$ cat src/rtl/mul_div_arbiter.sv
// mul_div_arbiter
//   Shares one pipelined FP32 multiply/divide core among N_REQ requesters.
//   Requests are granted round-robin, one issue per cycle. Each issued op is
//   tagged with its requester id. The tag travels down a LATENCY-deep pipe
//   that runs in step with the core. When the tag leaves the pipe, the core
//   result is captured and a one-cycle rsp_valid pulse goes to the owner.
//
// Parameters
//   N_REQ    number of requesters (2..8)
//   LATENCY  core cycles from the core_en sampling edge to core_R valid (1..8)
//
// Ports
//   clk, arst                  clock; asynchronous active-high reset
//   req_valid/ready/sel/a/b    per-requester request channel (a/b packed 32*i)
//   rsp_valid                  one-hot response pulse, per requester
//   rsp_R, rsp_flags           shared response bus, held between pulses
//   busy                       op being issued, in flight or being returned
//   sticky_clr, sticky_flags   per-requester accumulated {io,dz,of,uf,i}
//   core_en/sel/a/b            issue interface to the core
//   core_R, core_flags         core result interface
//
// Optional feature
//   MUL_DIV_ARB_STICKY_FLAGS_EN : when defined, response flags accumulate per
//   requester. When undefined, sticky_flags reads 0 and sticky_clr is ignored.

module mul_div_arbiter #(
    parameter int N_REQ   = 2,
    parameter int LATENCY = 2
) (
    input  logic                 clk,
    input  logic                 arst,
    input  logic [N_REQ-1:0]     req_valid,
    output logic [N_REQ-1:0]     req_ready,
    input  logic [N_REQ-1:0]     req_sel,
    input  logic [32*N_REQ-1:0]  req_a,
    input  logic [32*N_REQ-1:0]  req_b,
    output logic [N_REQ-1:0]     rsp_valid,
    output logic [31:0]          rsp_R,
    output logic [4:0]           rsp_flags,
    output logic                 busy,
    input  logic [N_REQ-1:0]     sticky_clr,
    output logic [5*N_REQ-1:0]   sticky_flags,
    output logic                 core_en,
    output logic                 core_sel,
    output logic [31:0]          core_a,
    output logic [31:0]          core_b,
    input  logic [31:0]          core_R,
    input  logic [4:0]           core_flags
);

    localparam int IDW = $clog2(N_REQ);

    logic [IDW-1:0]     r_ptr;
    logic [2*N_REQ-1:0] w_dbl;
    logic               w_gnt_vld;
    logic [IDW-1:0]     w_gnt_id;
    logic [N_REQ-1:0]   w_grant;
    logic               w_sel;
    logic [31:0]        w_a;
    logic [31:0]        w_b;

    logic               r_core_sel;
    logic [31:0]        r_core_a;
    logic [31:0]        r_core_b;

    logic [LATENCY-1:0] r_tag_vld;
    logic [IDW-1:0]     r_tag_id [LATENCY];

    logic [N_REQ-1:0]   r_rsp_valid;
    logic [31:0]        r_rsp_R;
    logic [4:0]         r_rsp_flags;

    // Round-robin search: rotating a doubled copy of req_valid right by
    // r_ptr puts the highest-priority requester at bit 0.
    always_comb begin
        w_dbl     = {req_valid, req_valid} >> r_ptr;
        w_gnt_vld = 1'b0;
        w_gnt_id  = '0;
        for (int k = 0; k < N_REQ; k++) begin
            if (!w_gnt_vld && w_dbl[k]) begin
                w_gnt_vld = 1'b1;
                w_gnt_id  = IDW'((int'(r_ptr) + k) % N_REQ);
            end
        end
        // While reset is held, nothing is granted, so ready and core_en stay 0.
        if (arst) begin
            w_gnt_vld = 1'b0;
        end
    end

    always_comb begin
        w_sel = 1'b0;
        w_a   = '0;
        w_b   = '0;
        for (int k = 0; k < N_REQ; k++) begin
            if (w_gnt_id == IDW'(k)) begin
                w_sel = req_sel[k];
                w_a   = req_a[32*k +: 32];
                w_b   = req_b[32*k +: 32];
            end
        end
    end

    assign w_grant = w_gnt_vld ? (N_REQ'(1) << w_gnt_id) : '0;

    // Arbitration state and the last-issued operands. core_a/b/sel show
    // these values while no op is being issued.
    always_ff @(posedge clk or posedge arst) begin
        if (arst) begin
            r_ptr      <= '0;
            r_core_sel <= 1'b0;
            r_core_a   <= '0;
            r_core_b   <= '0;
        end else if (w_gnt_vld) begin
            r_ptr      <= IDW'((int'(w_gnt_id) + 1) % N_REQ);
            r_core_sel <= w_sel;
            r_core_a   <= w_a;
            r_core_b   <= w_b;
        end
    end

    // Tag pipe: shifts in step with the core pipeline, one stage per cycle.
    always_ff @(posedge clk or posedge arst) begin
        if (arst) begin
            r_tag_vld <= '0;
            for (int k = 0; k < LATENCY; k++) begin
                r_tag_id[k] <= '0;
            end
        end else begin
            r_tag_vld[0] <= w_gnt_vld;
            r_tag_id[0]  <= w_gnt_id;
            for (int k = 1; k < LATENCY; k++) begin
                r_tag_vld[k] <= r_tag_vld[k-1];
                r_tag_id[k]  <= r_tag_id[k-1];
            end
        end
    end

    // Response capture: the core result is valid while the tag sits in the
    // last stage.
    always_ff @(posedge clk or posedge arst) begin
        if (arst) begin
            r_rsp_valid <= '0;
            r_rsp_R     <= '0;
            r_rsp_flags <= '0;
        end else begin
            r_rsp_valid <= '0;
            if (r_tag_vld[LATENCY-1]) begin
                r_rsp_valid <= N_REQ'(1) << r_tag_id[LATENCY-1];
                r_rsp_R     <= core_R;
                r_rsp_flags <= core_flags;
            end
        end
    end

`ifdef MUL_DIV_ARB_STICKY_FLAGS_EN
    logic [5*N_REQ-1:0] r_sticky;

    // The clear takes priority over a set in the same cycle.
    always_ff @(posedge clk or posedge arst) begin
        if (arst) begin
            r_sticky <= '0;
        end else begin
            for (int i = 0; i < N_REQ; i++) begin
                if (sticky_clr[i]) begin
                    r_sticky[5*i +: 5] <= '0;
                end else if (r_rsp_valid[i]) begin
                    r_sticky[5*i +: 5] <= r_sticky[5*i +: 5] | r_rsp_flags;
                end
            end
        end
    end

    assign sticky_flags = r_sticky;
`else
    logic w_unused_sticky_clr;

    assign w_unused_sticky_clr = ^sticky_clr;
    assign sticky_flags        = '0;
`endif

    assign req_ready = w_grant;
    assign core_en   = w_gnt_vld;
    assign core_sel  = w_gnt_vld ? w_sel : r_core_sel;
    assign core_a    = w_gnt_vld ? w_a   : r_core_a;
    assign core_b    = w_gnt_vld ? w_b   : r_core_b;
    assign rsp_valid = r_rsp_valid;
    assign rsp_R     = r_rsp_R;
    assign rsp_flags = r_rsp_flags;
    assign busy      = w_gnt_vld | (|r_tag_vld) | (|r_rsp_valid);

endmodule

$ cat config.mk
export PLATFORM = ihp-sg13g2
export DESIGN_NAME = mul_div_arbiter
export DESIGN_NICKNAME = d
export VERILOG_FILES = /design/src/rtl/mul_div_arbiter.sv
export SDC_FILE = /design/constraint.sdc
export NUM_CORES = 1
export LEC_CHECK = 0
export ABC_AREA = 1
export BUFFER_PORTS_ARGS = -buffer_cell sg13g2_buf_2
export CAP_MARGIN = 0
export CORE_MARGIN = 22
export CORE_UTILIZATION = 45
export CTS_BUF_LIST = sg13g2_buf_16
export DETAILED_ROUTE_END_ITERATION = 10
export PLACE_DENSITY = 0.77
export SLEW_MARGIN = 20
export SYNTH_ARGS = -nofsm -noshare
export SYNTH_HDL_FRONTEND = slang
export SYNTH_SLANG_ARGS = --single-unit
$ cat constraint.sdc
create_clock -name clk -period 3.93 [get_ports clk]
set_input_delay 0.1965 -clock clk [delete_from_list [all_inputs] [get_ports clk]]
set_output_delay 0.1965 -clock clk [all_outputs]
set_load 0.1 [all_outputs]
==> flow_summary.ini, run 1 <==
[synth]
syn_area_per_cell_um2 = 19.17
synthesis.area_mm2 = 0.009281
synth.distinct_cells = 20
ys_seq_elements = 109
ys_warn_count = 1
syn-instance-count = 484
ys_seq_area_frac = 0.5754

[cts]
cts_tree = done
ctsResizeCount = 0
cts-buffers-inserted = 17
cts_sinks = 109
post-cts-setup-buffers = 0
htree_levels = 4
clk_pin_slew_ps = 20
clock_latency_ps = 220
cts_root_buffer = buf_16
cts_buffer_depth = 2
cts_hold_buf = 0

[drt]
firstDrtPassIters = 4
wirelength_um = 25530
avgViaCountPerCell = 5.934
remaining_drc_errors = 0
ant_nets = 0
via_count = 4836
drtIter0Drc = 254
wire_per_inst_um = 31.33

[timing]
hold_violations = 0
rsz0062_at_grt = no
tightestPinTransition_ps = 239.5
fin_crit_sh = 0.4990
tns_ps = 0
fin_skew_ps = 11.12
slew_violations = 0
drv_fanout = 1
finalCriticalPeriod_ps = 1961
fmax_mhz = 509.9
relSlewSlack = 0.9045
setup_violations = 0

[grt]
grt_pass1_wl_um = 38040
gr-total-overflow = 0
antenna_found_initial = 0
grt_pass1_vias = 5243
grt_max_degree = 17
grt.total_usage = 0.09473

[die]
die_h_um = 187.6
row_count = 37
dieArea_mm2 = 0.03520
nWellTaps = 0
die_w_um = 187.6
design.core.area_mm2 = 0.02007
start_util = 0.4624
io_pins = 291

[worst_setup_path]
crit_arrival_ps = 1760
crit_chain = buf_2, inv_4, nor2b_2, buf_1, buf_1, buf_1, buf_1, buf_1, nand3_1, nand3_1, buf_2
r2r_cells = 5
r2r_start = r_tag_vld[1]
startpoint = arst
slowest_delay_ps = 230
regToRegEndpoint = rsp_R[12]
crit_top_cell = buf_1
end_kind = primary output
cp_num_cells = 11
path_class = input pin to primary output
crit_path_start_kind = input pin
path_delay_family = buffers and inverters
ff2ff_setup_slack_ps = 2440
worstPathBufferInverterCount = 8
crit_required_ps = 3730
critPathSlowestCell = buf_2
cp_max_fo = 8
endpoint = core_b[0]

[layout]
layout_common_cells = buf_2, nand3_1, dfrbpq_1, buf_1, nand2_1
postLayoutCoreUtil = 0.6232
fin_nets = 987
multiInputGateArea_mm2 = 0.003133
syn_to_final_growth_pct = 34.78
drive_above_1_share = 0.3693
layout.cells.non_filler = 815
diodes = 0
layout_commonest_cell = buf_2
regArea_mm2 = 0.005340
fillers = 996

[power]
cellPowerDensity_mw_per_mm2 = 287.4
peakVddDrop_v = 0.004642
p_leak_nw = 570.8

[placement]
numPortBuffers = 278
gp_congestion = 0.6361
dp_hpwl_um = 21520
place_inst = 795

[worst_hold_path]
min_path_type = input pin to register
worstHoldPathCells = 2

[status]
failed_checks = fanout limit
outcome = finished with violations

[flow_run]
maxCapViolCount = 0
==> cells in the mapped netlist (all sizes together) <==
master | number | area share
nand3 | 130 | 0.13
dfrbpq | 109 | 0.58
nand2 | 70 | 0.056
nand4 | 65 | 0.076
buf | 60 | 0.082
mux2 | 37 | 0.072
inv | 6 | 0.0047
nor2 | 2 | 0.0020
nor2b | 2 | 0.0023
nor4 | 1 | 0.0012
o21ai | 1 | 0.00098
tielo | 1 | 0.00078
==> worst min path at each step <==
stage | startpoint | endpoint | slack (ps)
finish | core_R[18] | rsp_R[18] | 170
global placement | r_tag_id[1] | r_tag_id[0] | 190
floorplan | r_tag_id[1] | r_tag_id[0] | 180
global route | core_flags[0] | rsp_flags[0] | 140
CTS | core_flags[0] | rsp_flags[0] | 150
detailed placement | r_tag_id[1] | r_tag_id[0] | 190
==> layer usage <==
layer | up-vias | wire (um) | global-route usage
Metal1 | 2465 | - | -
Metal3 | 109 | 13250 | 0.1732
Metal2 | 2260 | 11850 | 0.2088
Metal4 | 2 | 383 | 0
Metal5 | - | 49 | 0
==> state kept, by name, summed over array words and instances, names as in the netlist <==
signal / cells
rsp_flags: 5
r_tag_id: 2
r_ptr: 1
r_tag_vld: 2
r_core_a: 32
r_core_b: 32
rsp_R: 32
r_core_sel: 1
rsp_valid: 2
==> cells by family after synthesis <==
kind of cell,Yosys count,synth area share
simple gates,270,0.2643
buf+inv,66,0.08622
mux,37,0.07234
compound gates,1,0.0009775
flops,109,0.5754
other cells,1,0.0007820
==> final cells by class <==
type | count | area share
clock buffers | 17 | 0.06165
clock inverters | 3 | 0.001305
inverters | 6 | 0.003481
multi-input cells | 308 | 0.2505
flip-flops and latches | 109 | 0.4269
tie cells | 10 | 0.005802
repair buffers | 362 | 0.2504
==> per-stage QoR <==
| step | setup WS (ps) | power [mW] | hold slack [ps] | cell area (um2) |
|---|---|---|---|---|
| finish | 1969 | 3.595 | 171.0 | 12510 |
| global route | 1836 | 3.691 | 135.8 | 12510 |
| CTS | 1957 | 3.613 | 154.7 | 12510 |
| detailed placement | 1960 | 2.670 | 186.3 | 11720 |
| global placement | 1998 | 2.658 | 187.2 | 11720 |
| floorplan | 985.6 | 2.459 | 183.6 | 9346 |
==> report_power, final <==
group          switching [mW]  internal [mW]
Clock                   0.306          0.626
Combinational           0.748          0.210
Sequential             0.0329           1.67
(Power assumes the default switching activity.)
==> run 2, diff against run 1 <==
Settings changed: ABC_AREA 1 to 0.
Clock period 3.93 ns to 1.9 ns, I/O delays scaled along.
==> run 2 against run 1 <==
  * Sequential power rose by 110%
  * The run still ends with fanout limit unresolved
  * Total power rose by 120%
  * Via count barely moved
  * Sequential share of layout area fell by 5.6 points
  * Worst hold slack got worse by 100 ps
  * Cell count rose by 0.25%
  * Critical path type is now register to primary output
==> flow_summary.ini, run 2 <==
[timing]
tns_ps = 0
fin_skew_ps = 7.020
tightestPinTransition_ps = 240.8
hold_slack_ps = 70.53
drv_fanout = 1
hold_violations = 0
setup_ws_ps = 377.8
rsz0062_at_grt = no
slew_violations = 0
fin_crit_sh = 0.8012
relSlewSlack = 0.9040
setup_violations = 0
fmax_mhz = 656.9
finalCriticalPeriod_ps = 1522

[power]
cellPowerDensity_mw_per_mm2 = 556.8
peakVddDrop_v = 0.005610
p_leak_nw = 507.5

[synth]
synth_area_leaders = dfrbpq_1, nand3_1, mux2_1
synth.distinct_cells = 18
syn_area_per_cell_um2 = 18.86
ys_seq_elements = 109
synth_commonest_cells = nand3_1, dfrbpq_1, o21ai_1, mux2_1, buf_1
yosysTopAreaCellShare = 0.5874
synthesis.area_mm2 = 0.009090
ys_warn_count = 1
yosysTopAreaCell = dfrbpq_1
ys_seq_area_frac = 0.5874
synth-main-ff-cell = dfrbpq_1
yosysMostFrequentCell = nand3_1
syn-instance-count = 482

[status]
outcome = finished with violations
failed_checks = fanout limit

[layout]
fillers = 798
layout.cells.non_filler = 817
drive_above_1_share = 0.3696
layout_commonest_cell = buf_2
regArea_mm2 = 0.005340
diodes = 0
fin_nets = 989
layout_common_cells = buf_2, nand3_1, dfrbpq_1, buf_1, buf_16
multiInputGateArea_mm2 = 0.003173
syn_to_final_growth_pct = 58.52

[grt]
antenna_found_initial = 0
grt_pass1_vias = 5223
grt.total_usage = 0.1046
grt_pass1_wl_um = 39740
gr-total-overflow = 0
grt_max_degree = 17

[die]
io_pins = 291
die_w_um = 186.1
start_util = 0.4590
design.core.area_mm2 = 0.01980
row_count = 37
nWellTaps = 0
dieArea_mm2 = 0.03464
die_h_um = 186.1

[placement]
place_inst = 797
dp_hpwl_um = 23340
pre_cts_ws_ps = 594.8
gp_congestion = 0.6430
numPortBuffers = 278

[cts]
ctsResizeCount = 0
post-cts-setup-buffers = 0
clk_pin_slew_ps = 20
cts_hold_buf = 0
cts_tree = done
clock_latency_ps = 210
cts_root_buffer = buf_16
cts_buffer_depth = 2
cts_sinks = 109
htree_levels = 4
cts-buffers-inserted = 17

[drt]
ant_nets = 0
wire_per_inst_um = 33.78
drtIter0Drc = 263
avgViaCountPerCell = 5.922
wirelength_um = 27600
remaining_drc_errors = 0
via_count = 4838
firstDrtPassIters = 4

[worst_setup_path]
crit_arrival_ps = 1430
crit_path_start_kind = register
crit_required_ps = 1800
end_kind = primary output
cp_max_fo = 8
path_class = register to primary output

[flow_run]
maxCapViolCount = 0

[worst_hold_path]
min_path_type = input pin to register
run 2: cell types whose count changed in the layout (fill, tap and decap cells not counted), sizes merged:
cell	before	now
nor2b	2	3
nand2b	0	2
nand2	70	1
buf	379	382
nand3	130	195
inv	9	4
o21ai	1	67
nand4	65	0
and2	0	4
run 2: final cells by class:
cell class,instances,area share
clock inverters,3,0.001133
clock buffers,17,0.05351
repair buffers,365,0.3490
inverters,1,0.0005037
flip-flops and latches,109,0.3706
multi-input cells,312,0.2202
tie cells,10,0.005037
run 2: per-layer routing:
layer | vias to the layer above | wire length [um] | part of all wire | track usage
Metal5 | - | 0 | 0 | 0
Metal4 | 0 | 504 | 0.018 | 0.001061
Metal3 | 115 | 13250 | 0.48 | 0.1741
Metal2 | 2255 | 13850 | 0.50 | 0.2522
Metal1 | 2468 | - | - | -
run 2: worst max-delay path, stage by stage (launching register included):
cell      delay [ps]
dfrbpq_1         200
nand2b_1         160
buf_1            220
buf_1            200
nand3_1          120
nand3_1           90
buf_2            230
run 2: metrics by stage:
| stage | utilization | power (mW) | instance area, um2 |
|---|---|---|---|
| floorplan | - | 5.023 | 9157 |
| global placement | 0.6879 | 6.053 | 13620 |
| detailed placement | 0.6879 | 6.096 | 13620 |
| CTS | 0.7276 | 8.054 | 14410 |
| global route | 0.7276 | 8.222 | 14410 |
| finish | 0.7276 | 8.024 | 14410 |
run 2: logic make-up (layout without fill, tap and decap cells):
| logic type | Yosys count | in the layout | synth area share |
|---|---|---|---|
| mux | 37 | 37 | 0.07385 |
| buf+inv | 60 | 386 | 0.06267 |
| flops | 109 | 109 | 0.5874 |
| compound gates | 67 | 67 | 0.06687 |
| simple gates | 208 | 208 | 0.2084 |
| other cells | 1 | 10 | 0.0007984 |
run 2: path summary, 6_finish.rpt:
path,startpoint,endpoint,slack [ps],cells after the start
hold reg to reg,r_tag_id[1],r_tag_id[0],190,0
max in group asynchronous,arst,r_core_a[20],940,6
min in group asynchronous,arst,r_core_a[0],550,4
setup reg to reg,r_ptr,r_core_a[18],660,5
setup / recovery,r_ptr,core_b[12],380,6
hold / removal,core_R[23],rsp_R[23],70,2
run 2: power breakdown:
part / total, mW / internal, mW / switching [mW]
Clock: 1.95 / 1.30 / 0.651
Combinational: 2.54 / 0.923 / 1.62
Sequential: 3.54 / 3.46 / 0.0745
Total: 8.02 / 5.68 / 2.34
==> run 3, diff against run 2 <==
Settings changed: CORE_UTILIZATION 45 to 42, PLACE_DENSITY 0.77 to 0.76.
Clock period 1.9 ns to 1.4 ns, I/O delays scaled along.
==> run 3 against run 2 <==
  * The flow still finishes with violations (fanout limit)
  * Sequential power increased by 36%
  * Via count rose by 3.5%
  * Non-clock buffer count rose by 24
  * Worst hold slack got worse by 28 ps
  * Worst setup slack worse by 310 ps
  * Die area increased by 5.4%
  * Largest power group unchanged
  * Register-to-register slack got worse by 360 ps
==> flow_summary.ini, run 3 (synthesis results as in run 2) <==
[worst_setup_path]
crit_arrival_ps = 1260
path_class = register to primary output
crit_required_ps = 1330
crit_path_start_kind = register
end_kind = primary output
cp_max_fo = 8

[layout]
layout.cells.non_filler = 841
syn_to_final_growth_pct = 67.62
postLayoutCoreUtil = 0.7222
layout_common_cells = buf_2, nand3_1, dfrbpq_1, buf_16, buf_1
fin_nets = 1013
fillers = 875
layout_commonest_cell = buf_2
fin_area_mm2 = 0.01524
diodes = 0
drive_above_1_share = 0.4031

[timing]
setup_violations = 0
fin_crit_sh = 0.9492
fin_skew_ps = 4.879
slew_violations = 0
tns_ps = 0
hold_violations = 0
fmax_mhz = 752.5
rsz0062_at_grt = yes
drv_fanout = 1
tightestPinTransition_ps = 241.8
finalCriticalPeriod_ps = 1329
relSlewSlack = 0.9035

[placement]
dp_hpwl_um = 23460
place_inst = 804
gp_congestion = 0.6191
dpl_cell_area_mm2 = 0.01421
numPortBuffers = 278

[cts]
cts_tree = done
htree_levels = 4
clk_pin_slew_ps = 30
clock_latency_ps = 210
cts-buffers-inserted = 17
cts_sinks = 109
cts_hold_buf = 0
cts_root_buffer = buf_16
cts_buffer_depth = 2

[drt]
via_count = 5009
wire_per_inst_um = 33.27
avgViaCountPerCell = 5.956
drtIter0Drc = 358
firstDrtPassIters = 5
wirelength_um = 27980
remaining_drc_errors = 0
ant_nets = 0

[power]
netSwitchingFraction = 0.2875
p_leak_nw = 554.2
cellPowerDensity_mw_per_mm2 = 732.3
p_comb_frac = 0.335
p_total_mw = 11.16
internal_power_mw = 7.950
pwr-share-seq = 0.430
p_sw_mw = 3.208
peakVddDrop_v = 0.004853
power_frac_clock = 0.235

[grt]
grt_max_degree = 17
gr-total-overflow = 0
antenna_found_initial = 0
grt.total_usage = 0.09939
grt_pass1_wl_um = 40580
grt_pass1_vias = 5270

[die]
row_count = 38
dieArea_mm2 = 0.03652
io_pins = 291
die_h_um = 191.1
nWellTaps = 0
design.core.area_mm2 = 0.02110
die_w_um = 191.1
start_util = 0.4309

[flow_run]
maxCapViolCount = 0

[status]
outcome = finished with violations
failed_checks = fanout limit

[worst_hold_path]
min_path_type = input pin to register
-- run 3: changes by cell type in the layout (fill, tap and decap cells not counted) --
cell     delta
buf_1      -12
buf_16     +13
buf_2       +3
buf_4      +20
inv_2       -1
inv_4       +1
nand2_1     -1
nand2_2     +1
-- run 3: path summary, 6_finish.rpt --
path                               from      endpoint  slack (ps)  cells after the start
max                               r_ptr    core_a[13]          70                      6
min                        req_valid[1]   r_tag_id[1]          40                      2
max reg2reg                       r_ptr  r_core_b[20]         300                      7
min reg2reg                 r_tag_id[1]   r_tag_id[0]         190                      0
max in group asynchronous          arst  r_core_a[10]         660                      5
min in group asynchronous          arst      rsp_R[6]         380                      4
-- run 3: worst max-delay path, stage by stage, from the launching register on --
cell and delay (ps):
dfrbpq_1 190, nand2b_1 120, buf_2 140, buf_1 160, nand3_1 70, nand3_1 200, buf_16 160
-- run 3: routing by layer --
| layer | global-route usage | vias to the layer above | wire [um] |
|---|---|---|---|
| Metal5 | 0 | - | 25 |
| Metal4 | 0.0008623 | 4 | 901 |
| Metal3 | 0.1574 | 138 | 12500 |
| Metal2 | 0.2499 | 2346 | 14550 |
| Metal1 | - | 2521 | - |
-- run 3: layout make-up --
class | count | area [um2] | area share
timing repair buffer | 389 | 5850 | 0.3839
sequential | 109 | 5340 | 0.3504
multi-input combinational | 312 | 3177 | 0.2085
clock buffer | 17 | 771.1 | 0.05061
tie | 10 | 72.58 | 0.004763
clock inverter | 3 | 16.33 | 0.001072
inverter | 1 | 10.89 | 0.0007145
-- run 3: power by group through the flow --
stage               Sequential [mW]  Clock (mW)  Combinational, mW
finish                         4.80        2.62               3.74
global route                   4.83        2.76               3.85
CTS                            4.80        2.66               3.67
detailed placement             4.83           0               3.66
global placement               4.81           0               3.61
floorplan                      5.30           0               1.53
-- run 3: per-stage QoR --
stage	hold slack (ps)	setup WS, ps
6_report	42.17	71.08
5_1_grt	22.88	-6.054
3_5_place_dp	185.3	195.0
2_1_floorplan	156.5	-144.8
3_3_place_gp	185.6	270.3
4_1_cts	25.59	3.798
-- run 3: repair_timing --
| item | in CTS | in global routing |
|---|---|---|
| hold endpoints to repair | 0 | 0 |
| setup buffers | 0 | 17 |
| resized for setup | 0 | 6 |
| setup endpoints to repair | 0 | 40 |
